`src/rtl/adc_scan_ctrl.sv`:
```
// adc_scan_ctrl: round-robin scan controller for an ADC0808-style 8-input converter.
// Walks the enabled channels in ch_mask, sequences ADD A/B/C, ALE, START and OE with
// configurable widths, guards EOC with a timeout and hands each result, tagged with its
// channel, to downstream logic over a valid/ready stream.
//
// Ports:
//   clk, reset        system clock, asynchronous active-high reset
//   enable            level-sensitive scan run request
//   ch_mask           per-channel enable, bit i enables channel i
//   eoc, adc_data     converter end-of-conversion and parallel data
//   adc_addr          ADD C/B/A channel select
//   ale, start, oe    converter control strobes
//   sample_valid      result available (held until sample_ready)
//   sample_data/ch    captured conversion and its channel
//   sample_ready      downstream accepts the result
//   timeout_err       one-cycle pulse when EOC never arrives
//   busy              high whenever the scanner is not idle
module adc_scan_ctrl #(
  parameter int unsigned NUM_CH    = 8,
  parameter int unsigned PULSE_CYC = 4,
  parameter int unsigned EOC_WAIT  = 8,
  parameter int unsigned OE_CYC    = 2,
  parameter int unsigned TIMEOUT   = 4096
) (
  input  logic              clk,
  input  logic              reset,
  input  logic              enable,
  input  logic [NUM_CH-1:0] ch_mask,
  input  logic              eoc,
  input  logic [7:0]        adc_data,
  output logic [2:0]        adc_addr,
  output logic              ale,
  output logic              start,
  output logic              oe,
  output logic              sample_valid,
  output logic [7:0]        sample_data,
  output logic [2:0]        sample_ch,
  input  logic              sample_ready,
  output logic              timeout_err,
  output logic              busy
);

  // One shared counter, wide enough for the largest phase length.
  localparam int unsigned Max1   = (PULSE_CYC > EOC_WAIT) ? PULSE_CYC : EOC_WAIT;
  localparam int unsigned Max2   = (Max1 > OE_CYC) ? Max1 : OE_CYC;
  localparam int unsigned CntMax = (Max2 > TIMEOUT) ? Max2 : TIMEOUT;
  localparam int unsigned CntW   = $clog2(CntMax + 1);

  localparam logic [CntW-1:0] CntOne      = CntW'(1);
  localparam logic [CntW-1:0] PulseLast   = CntW'(PULSE_CYC - 1);
  localparam logic [CntW-1:0] BlankLast   = CntW'(EOC_WAIT - 1);
  localparam logic [CntW-1:0] OeLast      = CntW'(OE_CYC - 1);
  localparam logic [CntW-1:0] TimeoutLast = CntW'(TIMEOUT - 1);

  typedef enum logic [2:0] {
    StIdle,
    StSetup,
    StPulse,
    StBlank,
    StWaitEoc,
    StRead,
    StPush,
    StNext
  } state_e;

  state_e          state_q;
  logic [CntW-1:0] cnt_q;
  logic [2:0]      cur_ch_q;

  logic [2:0] first_ch;
  logic [2:0] next_ch;
  logic       mask_any;

  assign mask_any = |ch_mask;

  // first_ch: lowest enabled channel. next_ch: lowest enabled channel strictly above
  // cur_ch_q, falling back to first_ch when none is above (wrap-around).
  always_comb begin
    first_ch = 3'd0;
    for (int i = int'(NUM_CH) - 1; i >= 0; i--) begin
      if (ch_mask[i]) first_ch = 3'(i);
    end
    next_ch = first_ch;
    for (int i = int'(NUM_CH) - 1; i >= 0; i--) begin
      if (ch_mask[i] && (3'(i) > cur_ch_q)) next_ch = 3'(i);
    end
  end

  always_ff @(posedge clk or posedge reset) begin
    if (reset) begin
      state_q      <= StIdle;
      cnt_q        <= '0;
      cur_ch_q     <= '0;
      adc_addr     <= '0;
      ale          <= 1'b0;
      start        <= 1'b0;
      oe           <= 1'b0;
      sample_valid <= 1'b0;
      sample_data  <= '0;
      sample_ch    <= '0;
      timeout_err  <= 1'b0;
      busy         <= 1'b0;
    end else begin
      timeout_err <= 1'b0;
      case (state_q)
        StIdle: begin
          if (enable && mask_any) begin
            cur_ch_q <= first_ch;
            adc_addr <= first_ch;
            busy     <= 1'b1;
            state_q  <= StSetup;
          end
        end
        StSetup: begin
          cnt_q   <= '0;
          ale     <= 1'b1;
          start   <= 1'b1;
          state_q <= StPulse;
        end
        StPulse: begin
          if (cnt_q == PulseLast) begin
            ale     <= 1'b0;
            start   <= 1'b0;
            cnt_q   <= '0;
            state_q <= StBlank;
          end else begin
            cnt_q <= cnt_q + CntOne;
          end
        end
        StBlank: begin
          if (cnt_q == BlankLast) begin
            cnt_q   <= '0;
            state_q <= StWaitEoc;
          end else begin
            cnt_q <= cnt_q + CntOne;
          end
        end
        StWaitEoc: begin
          if (eoc) begin
            cnt_q   <= '0;
            oe      <= 1'b1;
            state_q <= StRead;
          end else if (cnt_q == TimeoutLast) begin
            timeout_err <= 1'b1;
            state_q     <= StNext;
          end else begin
            cnt_q <= cnt_q + CntOne;
          end
        end
        StRead: begin
          if (cnt_q == OeLast) begin
            oe           <= 1'b0;
            sample_data  <= adc_data;
            sample_ch    <= cur_ch_q;
            sample_valid <= 1'b1;
            state_q      <= StPush;
          end else begin
            cnt_q <= cnt_q + CntOne;
          end
        end
        StPush: begin
          // Stall here under backpressure; the scan resumes only after the transfer.
          if (sample_ready) begin
            sample_valid <= 1'b0;
            state_q      <= StNext;
          end
        end
        StNext: begin
          if (!enable || !mask_any) begin
            busy    <= 1'b0;
            state_q <= StIdle;
          end else begin
            cur_ch_q <= next_ch;
            adc_addr <= next_ch;
            state_q  <= StSetup;
          end
        end
        default: state_q <= StIdle;
      endcase
    end
  end

endmodule

```
`config.mk`:
```
export PLATFORM = ihp-sg13g2
export DESIGN_NAME = adc_scan_ctrl
export DESIGN_NICKNAME = d
export VERILOG_FILES = /design/src/rtl/adc_scan_ctrl.sv
export SDC_FILE = /design/constraint.sdc
export NUM_CORES = 1
export LEC_CHECK = 0
export BUFFER_PORTS_ARGS = -buffer_cell sg13g2_buf_2
export CAP_MARGIN = 20
export CORE_ASPECT_RATIO = 1.2
export CORE_UTILIZATION = 35
export DETAILED_ROUTE_END_ITERATION = 7
export PLACE_DENSITY = 0.59
export SYNTH_ARGS = -nofsm -noshare
export SYNTH_HDL_FRONTEND = slang
export SYNTH_SLANG_ARGS = --single-unit
```
`constraint.sdc`:
```
create_clock -name clk -period 2.5 [get_ports clk]
set_input_delay 0.5 -clock clk [delete_from_list [all_inputs] [get_ports clk]]
set_output_delay 0.5 -clock clk [all_outputs]
set_load 0.02 [all_outputs]
```
Yosys cells after proc, flatten, opt, wreduce, memory -nomap -nowiden

Cells that the tools add are included.

Memory bits (read-only): 0
Memory bits (writable): 0
Register bits: 35
Memories: 0
Latch bits: 0
Input port bits: 21
Output and inout port bits: 20
Word-level logic and storage cells: 113

Reductions and logical operators: 26
Add/subtract/negate cells: 1
Eq/ne operators: 22
Multiplexer cells: 47
$mul: 0
Div/mod/pow operators: 0
Shifts and indexed selects: 0
Bitwise operators: 0
Order comparisons: 7

Operators with widths:

| operator              | count |
|---|---|
| $mux 3                | 24 |
| $mux 13               | 5 |
| $pmux 13 s5           | 1 |
| $pmux 3 s8            | 1 |
| $ne 2x2->1 const B    | 9 |
| $reduce_and 3->1      | 5 |
| $add 13x1->13 const B | 1 |
| $eq 13x1->1 const B   | 1 |
| $eq 13x12->1 const B  | 1 |
| $eq 13x2->1 const B   | 1 |
| $eq 13x3->1 const B   | 1 |
| $eq 3x3->1 const B    | 4 |
| $gt 3x3->1 const A    | 4 |
| $mux 1                | 11 |
| $logic_and 1x1->1     | 8 |
| $pmux 1 s2            | 4 |
| $reduce_bool 2->1     | 4 |
| $reduce_or 8->1       | 1 |
| $eq 3x2->1 const B    | 2 |
| $gt 2x3->1 const A    | 2 |
| $ne 3x3->1 const B    | 2 |
| $pmux 3 s2            | 1 |
| $reduce_and 6->1      | 1 |
| $reduce_bool 5->1     | 1 |
| other kinds (6)       | 8 |

Longest topological paths before layout

Gate-level depths: netlist of the first run.

Depth after elaboration: 17
Depth in mapped cells: 8
Gate-level depth less buffers: 6

Worst setup path after synthesis of the first run

OpenSTA, ideal clock, no wires.

Kind: input to register
From: in ch_mask[3]
To: reg cur_ch_q[0]
Data required time: 2.377 ns
Slack: 1.204 ns
Library setup time: 0.123 ns
Stages on the path: 4
Arrival time: 1.173 ns
Buffers on the path: 0
Cells stage by stage: nor4_1 > a21oi_1 > o21ai_1 > mux2_1

Cells in the longest elaborated chain, start to end: 13
Elaborated cells on any way between the ends: 22
Those cells by class: 2 x eq/ne; 14 x mux; 6 x reduce/logical

Ends and longest elaborated chain:

| what                   | RTL line | text |
|---|---|---|
| start: declaration     | 28       | `input logic [NUM_CH-1:0] ch_mask,` |
| $mux 3 (4 in a row)    | 81       | `if (ch_mask[i]) first_ch = 3'(i);` |
| $mux 3 (7 in a row)    | 85       | `if (ch_mask[i] && (3'(i) > cur_ch_q)) next_ch = 3'(i);` |
| $mux 3                 | 169      | `if (!enable \|\| !mask_any) begin` |
| $pmux 3 s2             | 105      | `case (state_q)` |
| end signal: assignment | 108      | `cur_ch_q <= first_ch;` |
| end signal: assignment | 173      | `cur_ch_q <= next_ch;` |
| end: declaration       | 68       | `logic [2:0] cur_ch_q;` |

Several ways; a longest one is shown, not always the timed one. The select of a mux whose other input is x is not followed.
A chain may end at the register's enable or synchronous reset.

Final worst setup path of the first run

From: reg state_q[1]
To: reg cnt_q[12]

Cells in the longest elaborated chain, start to end: 3
Elaborated cells on any way between the ends: 10
Those cells by class: 7 x eq/ne; 1 x mux; 2 x reduce/logical

Ends and longest elaborated chain:

| what                                         | RTL line | text |
|---|---|---|
| start: declaration                           | 66       | `state_e state_q;` |
| start signal: assignment                     | 91       | `state_q <= StIdle;` |
| start signal: assignment                     | 111      | `state_q <= StSetup;` |
| start signal: assignment                     | 118      | `state_q <= StPulse;` |
| $eq 3x3->1 (tied with other cells)           | 105      |  |
| $ne 3x3->1 (no line) (tied with other cells) | --       |  |
| $reduce_and 3->1 (no line)                   | --       |  |
| end signal: assignment                       | 127      | `cnt_q <= cnt_q + CntOne;` |
| end signal: assignment                       | 135      | `cnt_q <= cnt_q + CntOne;` |
| end signal: assignment                       | 147      | `cnt_q <= cnt_q + CntOne;` |
| end: declaration                             | 67       | `logic [CntW-1:0] cnt_q;` |

Several ways; a longest one is shown, not always the timed one.

==> results of run 1 <==
==> metal layers <==
metal   GRT usage, %  vias up
Metal2         14.45      843
Metal5             0        -
Metal3         8.107       39
Metal1             -     1036
Metal4       0.07450        0
==> cell usage after synthesis, drive strengths merged <==
library cell / count / area, um2
nand2: 22 / 159.7
inv: 13 / 70.76
or3: 2 / 25.40
and4: 1 / 14.52
o21ai: 36 / 326.6
nor2b: 6 / 54.43
and2: 6 / 54.43
buf: 10 / 105.2
or4: 2 / 29.03
or2: 6 / 54.43
nand2b: 9 / 81.65
dfrbpq: 35 / 1715
a221oi: 2 / 29.03
nor2: 17 / 123.4
nor4: 5 / 65.32
nand3: 10 / 90.72
a21o: 10 / 127.0
nor3: 10 / 97.98
nand3b: 5 / 63.50
nand4: 3 / 32.66
and3: 1 / 12.70
a21oi: 19 / 172.4
mux2: 12 / 217.7
a22oi: 8 / 86.79
==> flip-flops by register name (all words and copies together) (netlist names) <==
signal        flops
busy              1
sample_data       8
state_q           3
start             1
sample_valid      1
sample_ch         3
cur_ch_q          3
oe                1
timeout_err       1
cnt_q            13
==> cells by family (layout without fill, tap and decap cells) <==
kind of cell,after synthesis,in the layout,share of synthesized area [%]
flip-flops,35,35,45.00
AND/OR/NAND/NOR,105,105,25.19
AO/OA/AOI/OAI,75,75,19.47
buffers and inverters,23,83,4.619
multiplexers,12,12,5.715
==> area by class of cell <==
type                       count  area (um2)  area share [%]
multi-input combinational    192        1920           44.21
sequential                    35        1715           39.49
timing repair buffer          56       479.0           11.03
clock buffer                   9       130.6           3.009
inverter                      13       70.76           1.630
clock inverter                 5       27.22          0.6268
==> power breakdown <==
part | total [mW] | internal [mW] | switching [mW]
Sequential | 0.992 | 0.909 | 0.0831
Combinational | 0.588 | 0.243 | 0.345
Clock | 0.268 | 0.138 | 0.130
Total | 1.85 | 1.29 | 0.559
==> worst max-delay path: stages, from the launching register on <==
cell and delay [ps]:
dfrbpq_1 270, buf_1 180, or2_1 140, nor2_1 60, a221oi_1 100, buf_1 170
nand3_1 260, buf_1 170, o21ai_1 110
==> final timing paths <==
| kind | to | slack (ps) | cells past startpoint |
|---|---|---|---|
| min in group asynchronous | cnt_q[9] | 710 | 3 |
| worst min-delay path | sample_ch[1] | 290 | 2 |
| worst min register to register | sample_ch[1] | 290 | 2 |
| worst max register to register | cnt_q[12] | 900 | 8 |
| max in group asynchronous | cnt_q[12] | 1490 | 4 |
| worst max-delay path | cnt_q[12] | 900 | 8 |
==> metrics by stage <==
stage	power (mW)	utilization [%]	setup slack, ps	std cells
floorplan	1.426	-	1185	250
global placement	1.587	40.36	929.9	296
detailed placement	1.586	40.36	891.1	296
CTS	1.860	41.89	918.5	310
global route	1.963	41.89	763.2	310
finish	1.849	41.89	904.3	310
==> out/summary.txt, run 1 <==
# Taps = 0
Final Net Count = 328
Clock sinks = 35
Metal4 WL = 169 um
Iter 0 DRT Violations = 85
Worst min-delay path startpoint = sample_ch[1]
Clock Latency Late Sink = 220 ps
Starting density of the core = 36.76%
Top Metal Used = Metal4
Highest clock rate = 0.6267 GHz
Synth Instances = 250
Dpl cell area = 0.004184 mm2
CTS tree = built
Post-route ant nets = 0
CP Launch Type = register
Hold WS = 288.3 ps
Rel. slew slack = 89.58%
Chip height = 149.3 um
Final period util = 63.83%
Number of global-route vias before repair = 1931
Leakage Power = 388.7 nW
Drt wl/cell = 23.94 um
Commonest non-fill, non-tap cell in the layout = buf_2
Ports = 41
Hold Path Class = reg2reg
Hold Violations, Final = 0
Cell Area, Synth = 0.003810 mm2
GRT Overall Usage = 5.424%
Final-report max-slew violation count = 0
Req. time, crit path = 2590 ps
Deepest clock path buffer count = 2
Syn Area/Cell = 15.24 um2
Routability congestion estimate = 0.5098
Maximum VDD drop = 0.002142 V
TNS Setup = 0 ps
GRT overflow = 0
Final Cell Area = 0.004342 mm2
Tmin final = 1596 ps
Final WL = 7.422 mm
Syn. warnings = 1
RSZ-0062 raised after global routing = no
Die area = 0.01944 mm2
Clock transition at the registers of the reported paths = 40 ps
H-Tree Depth = 3
Vias/cell = 6.187
Port bufs = 40
Wire length on Metal2 = 4.146 mm
Most frequent cells in the layout = buf_2 (40), o21ai_1 (36), dfrbpq_1 (35)
Slew @ Worst Pin = 261.3 ps
Max-fanout violation count = 0
Largest net degree at the start of global routing = 9
Area added between synthesis and finish = 13.95%
CP Data Arrival Time = 1680 ps
Layout filler cell count = 681
Post_cts resized = 0
Max-cap viol count = 0
CTS Buf Count = 9
Setup violators final = 0
Pwr Density = 425.8 mW/mm2
Postcts setup bufs = 0
CTS root buffer = buf_4
Post-DP HPWL = 5.770 mm
Max FO, Critical Path = 8
Area of the core = 0.01037 mm2
Distinct cells, synth = 29
DRC Markers = 0
First-pass GRT wire length = 11.87 mm
Share of layout cells above drive strength 1 = 16.45%
Worst R2R Start = state_q[1]
Metal3 WL = 3.106 mm
Rows = 29
Pre-antenna DRT Iters = 4
Syn_nets = 271
Critical path class = reg2reg
Hold Buf Count CTS = 0
Synthesized flop and latch total = 35
Status = completed
Die width = 130.2 um
Critical path endpoint category = register
Initial antenna violation count = 0
Crit path from = state_q[1]
Antenna Cells = 0
Seq/Total Area, Yosys = 45.00%
Vias = 1918
Clock Skew = 2.956 ps
No activity file was read; power rests on OpenSTA's default activity.
==> run 2, diff against run 1 <==
Clock period 2.5 ns to 1.6 ns, I/O delays scaled along.
==> out/summary.txt, run 2 (synthesis gave the netlist of run 1 again) <==
Status = completed
Clock sinks = 35 (unchanged)
Final cell count without fillers = 317 (+2.3%)
Antenna Cells = 0 (unchanged)
Highest clock rate = 0.6795 GHz (+8.4%)
Pwr Density = 673.7 mW/mm2 (+58%)
Postcts setup bufs = 0 (unchanged)
DRC Markers = 0 (unchanged)
Clock Latency Late Sink = 230 ps (about the same)
Inst Count DP = 303 (+2.4%)
Drt wl/cell = 23.92 um (-0.10%)
Final-report max-slew violation count = 0 (unchanged)
Worst Slack Setup Final = 128.3 ps (-776.0 ps)
Deepest clock path buffer count = 2 (unchanged)
# Taps = 0 (unchanged)
Starting density of the core = 36.76% (unchanged)
Rel. slew slack = 90.48% (+0.90 points)
GRT overflow = 0 (unchanged)
Cell mode on critical path = buf_1
Critical path endpoint category = register
Pre-antenna DRT Iters = 4 (unchanged)
Util after Layout = 42.59% (+0.70 points)
Critical path class = reg2reg
Tmin final = 1472 ps (-124.0 ps)
Hold Buf Count CTS = 0 (unchanged)
Hold Violations, Final = 0 (unchanged)
CTS Buf Count = 9 (unchanged)
Port bufs = 40 (unchanged)
Post-DP HPWL = 5.847 mm (+1.3%)
Setup violators final = 0 (unchanged)
Hold Path Class = in2reg
Chip height = 149.3 um (unchanged)
Vias = 1993 (+3.9%)
Commonest non-fill, non-tap cell in the layout = buf_2
Clock transition at the registers of the reported paths = 40 ps (about the same)
Final WL = 7.582 mm (+2.2%)
Flip-flop count of the largest register after layout = 13 (unchanged)
Number of global-route vias before repair = 2059 (+6.6%)
Clock Skew = 2.841 ps (-0.1148 ps)
Die width = 130.2 um (unchanged)
Share of layout cells above drive strength 1 = 17.35% (+0.90 points)
Area of the core = 0.01037 mm2 (unchanged)
Iter 0 DRT Violations = 180 (+110%)
Ports = 41 (unchanged)
CP Data Arrival Time = 1580 ps (-100 ps)
Largest Register = cnt_q
Die area = 0.01944 mm2 (unchanged)
Final Net Count = 335 (+2.1%)
Max-cap viol count = 0 (unchanged)
H-Tree Depth = 3 (unchanged)
Leakage Power = 390.3 nW (+0.42%)
CP Launch Type = register
Routability congestion estimate = 0.5087 (-0.22%)
Max FO, Critical Path = 8 (unchanged)
CTS root buffer = buf_4
Post-route ant nets = 0 (unchanged)
Slew @ Worst Pin = 238.8 ps (-22.52 ps)
Largest net degree at the start of global routing = 9 (unchanged)
Area added between synthesis and finish = 15.86%
Top Registers = cnt_q: 13 flops, sample_data: 8 flops
RSZ-0062 raised after global routing = no
Final period util = 91.98% (+28 points)
Worst path slowest cell = or4_1
CP peak stage delay = 250 ps (-20 ps)
Rows = 29 (unchanged)
GRT Overall Usage = 5.774% (+0.35 points)
Maximum VDD drop = 0.006861 V (+220%)
Initial antenna violation count = 0 (unchanged)
CTS tree = built
Setup slack at placement = 162.5 ps (-728.6 ps)
Req. time, crit path = 1710 ps (-880 ps)
Vias/cell = 6.287 (+1.6%)
Post_cts resized = 0 (unchanged)
First-pass GRT wire length = 12.69 mm (+6.9%)
TNS Setup = 0 ps (unchanged)
Most frequent cells in the layout = buf_2 (43), o21ai_1 (36), dfrbpq_1 (35)
Sequence of cells on the critical path = or4_1, nor4_2, nand4_1, buf_1, buf_1, mux2_1
Max-fanout violation count = 0 (unchanged)
## run 2: changes by cell type in the layout (fill, tap and decap cells not counted), sizes merged
cell,change
buf,+7
## run 2: layer usage
| metal | GRT usage, % | wire length (um) | vias to the layer above |
|---|---|---|---|
| Metal5 | 0 | 0 | - |
| Metal3 | 8.393 | 3123 | 29 |
| Metal4 | 0 | 106 | 0 |
| Metal2 | 15.79 | 4352 | 910 |
| Metal1 | - | - | 1054 |
## run 2: final timing paths
check                           slack, ps         start  depth (start not counted)        endpoint
min in group asynchronous             440         reset                          2        cnt_q[1]
worst max-delay path                  130     cnt_q[10]                          6  sample_data[5]
worst min register to register        300  sample_ch[1]                          2    sample_ch[1]
max in group asynchronous             800         reset                          4      state_q[0]
worst min-delay path                  280   adc_data[3]                          2  sample_data[3]
worst max register to register        130     cnt_q[10]                          6  sample_data[5]
## run 2: layout make-up
class | count | area (um2)
Clock buffer | 9 | 130.6
Clock inverter | 5 | 27.22
Fill cell | 653 | 5951
Inverter | 13 | 70.76
Multi-Input combinational cell | 192 | 1920
Sequential cell | 35 | 1715
Timing Repair Buffer | 63 | 551.6
## run 2: critical path: cells and delay by family (launching register included)
kind | cells | cell delay, ps
flip-flops | 1 | 220
AND/OR/NAND/NOR | 3 | 580
multiplexers | 1 | 180
buffers and inverters | 2 | 380
## run 2: per-stage QoR
step	power (mW)	hold WS (ps)	cell area, um2
after floorplan	2.228	278.4	3810
after global placement	2.553	287.9	4257
after detailed placement	2.553	286.5	4257
after CTS	2.985	274.4	4414
after global routing	3.165	249.4	4414
final	2.974	280.2	4414
## run 2: report_power, final
| part | internal [mW] | switching, mW |
|---|---|---|
| clock | 0.215 | 0.214 |
| sequential | 1.42 | 0.124 |
| combinational | 0.430 | 0.570 |
| total | 2.07 | 0.908 |
==> run 3, diff against run 2 <==
Settings changed: CORE_UTILIZATION 35 to 50, PLACE_DENSITY 0.59 to 0.78.
==> out/summary.txt, run 3 (synthesis gave the netlist of run 1 again) <==
Status = completed
Clock Latency Late Sink = 220 ps (about the same)
Die width = 114.7 um (-12%)
Post-route ant nets = 0 (unchanged)
Vias/cell = 6.443 (+2.5%)
Slew @ Worst Pin = 282.1 ps (+43.38 ps)
Top Registers = cnt_q: 13 flops, sample_data: 8 flops
Critical path class = reg2reg
Req. time, crit path = 1700 ps (about the same)
Final Cell Area = 0.004389 mm2 (-0.58%)
Deepest clock path buffer count = 2 (unchanged)
Hold Path Class = reg2reg
Antenna Cells = 0 (unchanged)
CP Launch Type = register
Hold Buf Count CTS = 0 (unchanged)
Setup violators final = 0 (unchanged)
Tmin final = 1475 ps (+3.829 ps)
DRC Markers = 0 (unchanged)
Critical path endpoint category = register
First-pass GRT wire length = 12.13 mm (-4.4%)
Pwr Total = 2.924 mW (-1.7%)
Maximum VDD drop = 0.01054 V (+54%)
Initial antenna violation count = 0 (unchanged)
Iter 0 DRT Violations = 65 (-64%)
Final WL = 7.499 mm (-1.1%)
Dpl cell area = 0.004231 mm2 (-0.60%)
Largest net degree at the start of global routing = 9 (unchanged)
Pwr Density = 666.2 mW/mm2 (-1.1%)
GR peak layer = Metal2
# Taps = 0 (unchanged)
Clock Skew = 5.373 ps (+2.532 ps)
Worst min-delay path startpoint = sample_ch[1]
Pre-antenna DRT Iters = 4 (unchanged)
Metal2 usage = 20.56% (+4.8 points)
TNS Setup = 0 ps (unchanged)
CTS Buf Count = 9 (unchanged)
Metal3 Track Usage GR = 9.336% (+0.94 points)
RSZ-0062 raised after global routing = no
Chip height = 130.6 um (-13%)
Area added between synthesis and finish = 15.19%
Ports = 41 (unchanged)
Max-cap viol count = 0 (unchanged)
Drt wl/cell = 23.73 um (-0.78%)
H-Tree Depth = 3 (unchanged)
Die area = 0.01498 mm2 (-23%)
Hold Violations, Final = 0 (unchanged)
Post_cts resized = 0 (unchanged)
Max-fanout violation count = 0 (unchanged)
Share of layout cells above drive strength 1 = 16.77% (-0.58 points)
Largest Register = cnt_q
Metal3 WL = 2.720 mm (-13%)
Crit path from = cnt_q[10]
Commonest non-fill, non-tap cell in the layout = buf_2
Hold WS = 291.0 ps (+10.73 ps)
Worst R2R Start = cnt_q[10]
Final period util = 92.22% (+0.24 points)
Flip-flop count of the largest register after layout = 13 (unchanged)
Most frequent cells in the layout = buf_2 (42), o21ai_1 (36), dfrbpq_1 (35)
Reg2Reg Depth = 6 (unchanged)
CTS tree = built
Metal4 Resource Use GR = 0.03024% (+0.030 points)
Postcts setup bufs = 0 (unchanged)
Clock transition at the registers of the reported paths = 40 ps (about the same)
Rows = 24 (-17%)
Hold depth = 2 (unchanged)
CTS root buffer = buf_4
Final-report max-slew violation count = 0 (unchanged)
GRT Overall Usage = 7.228% (+1.5 points)
Highest clock rate = 0.6777 GHz (-0.26%)
Post-DP HPWL = 5.949 mm (+1.8%)
Vias = 2036 (+2.2%)
Area of the core = 0.007185 mm2 (-31%)
Clock sinks = 35 (unchanged)
Rel. slew slack = 88.75% (-1.7 points)
Metal4 WL = 424 um (+300%)
Port bufs = 40 (unchanged)
Number of global-route vias before repair = 2004 (-2.7%)
Max FO, Critical Path = 6 (-2)
Starting density of the core = 53.03% (+16 points)
Final Net Count = 334 (-0.30%)
GRT overflow = 0 (unchanged)
Leakage Power = 188.9 nW (-52%)
Wire length on Metal2 = 4.354 mm (about the same)
Routability congestion estimate = 0.4818 (-5.3%)
CP Data Arrival Time = 1580 ps (about the same)
## run 3: changes by cell type in the layout (fill, tap and decap cells not counted)
cell | previous run | this run
buf_8 | 1 | 0
buf_2 | 43 | 42
buf_1 | 19 | 20
## run 3: worst max-delay path, cell delays in order, from the launching register on
cell and delay, ps:
dfrbpq_1 220, or4_1 250, nor4_2 230, nand4_1 190
buf_1 140, buf_1 160, mux2_1 170
## run 3: layer usage
| metal | up-vias | share of wire (%) |
|---|---|---|
| Metal4 | 0 | 5.7 |
| Metal2 | 921 | 58 |
| Metal3 | 71 | 36 |
| Metal5 | - | 0 |
| Metal1 | 1044 | - |
## run 3: layout make-up
cell class,instances,area (um2)
Clock buffer,9,130.6
Multi-Input combinational cell,192,1920
Fill cell,414,2796
Sequential cell,35,1715
Inverter,13,70.76
Timing Repair Buffer,62,526.2
Clock inverter,5,27.22
## run 3: path summary, 6_finish.rpt
| kind | to | slack, ps |
|---|---|---|
| max in group asynchronous | cur_ch_q[1] | 870 |
| max reg2reg | sample_data[7] | 120 |
| min reg2reg | sample_ch[1] | 290 |
| min | sample_ch[1] | 290 |
| min in group asynchronous | cnt_q[11] | 440 |
| max | sample_data[7] | 120 |
## run 3: power by group
part / total (mW) / internal [mW] / switching [mW]
logic: 0.948 / 0.393 / 0.554
clock network: 0.423 / 0.215 / 0.207
registers: 1.55 / 1.42 / 0.134
total: 2.92 / 2.03 / 0.895
## run 3: through the flow
step	worst slack, ps	util, %	instances
floorplan	351.5	-	250
global placement	212.1	58.89	302
detailed placement	149.8	58.89	302
CTS	144.5	61.09	316
global route	0.7667	61.09	316
finish	124.5	61.09	316
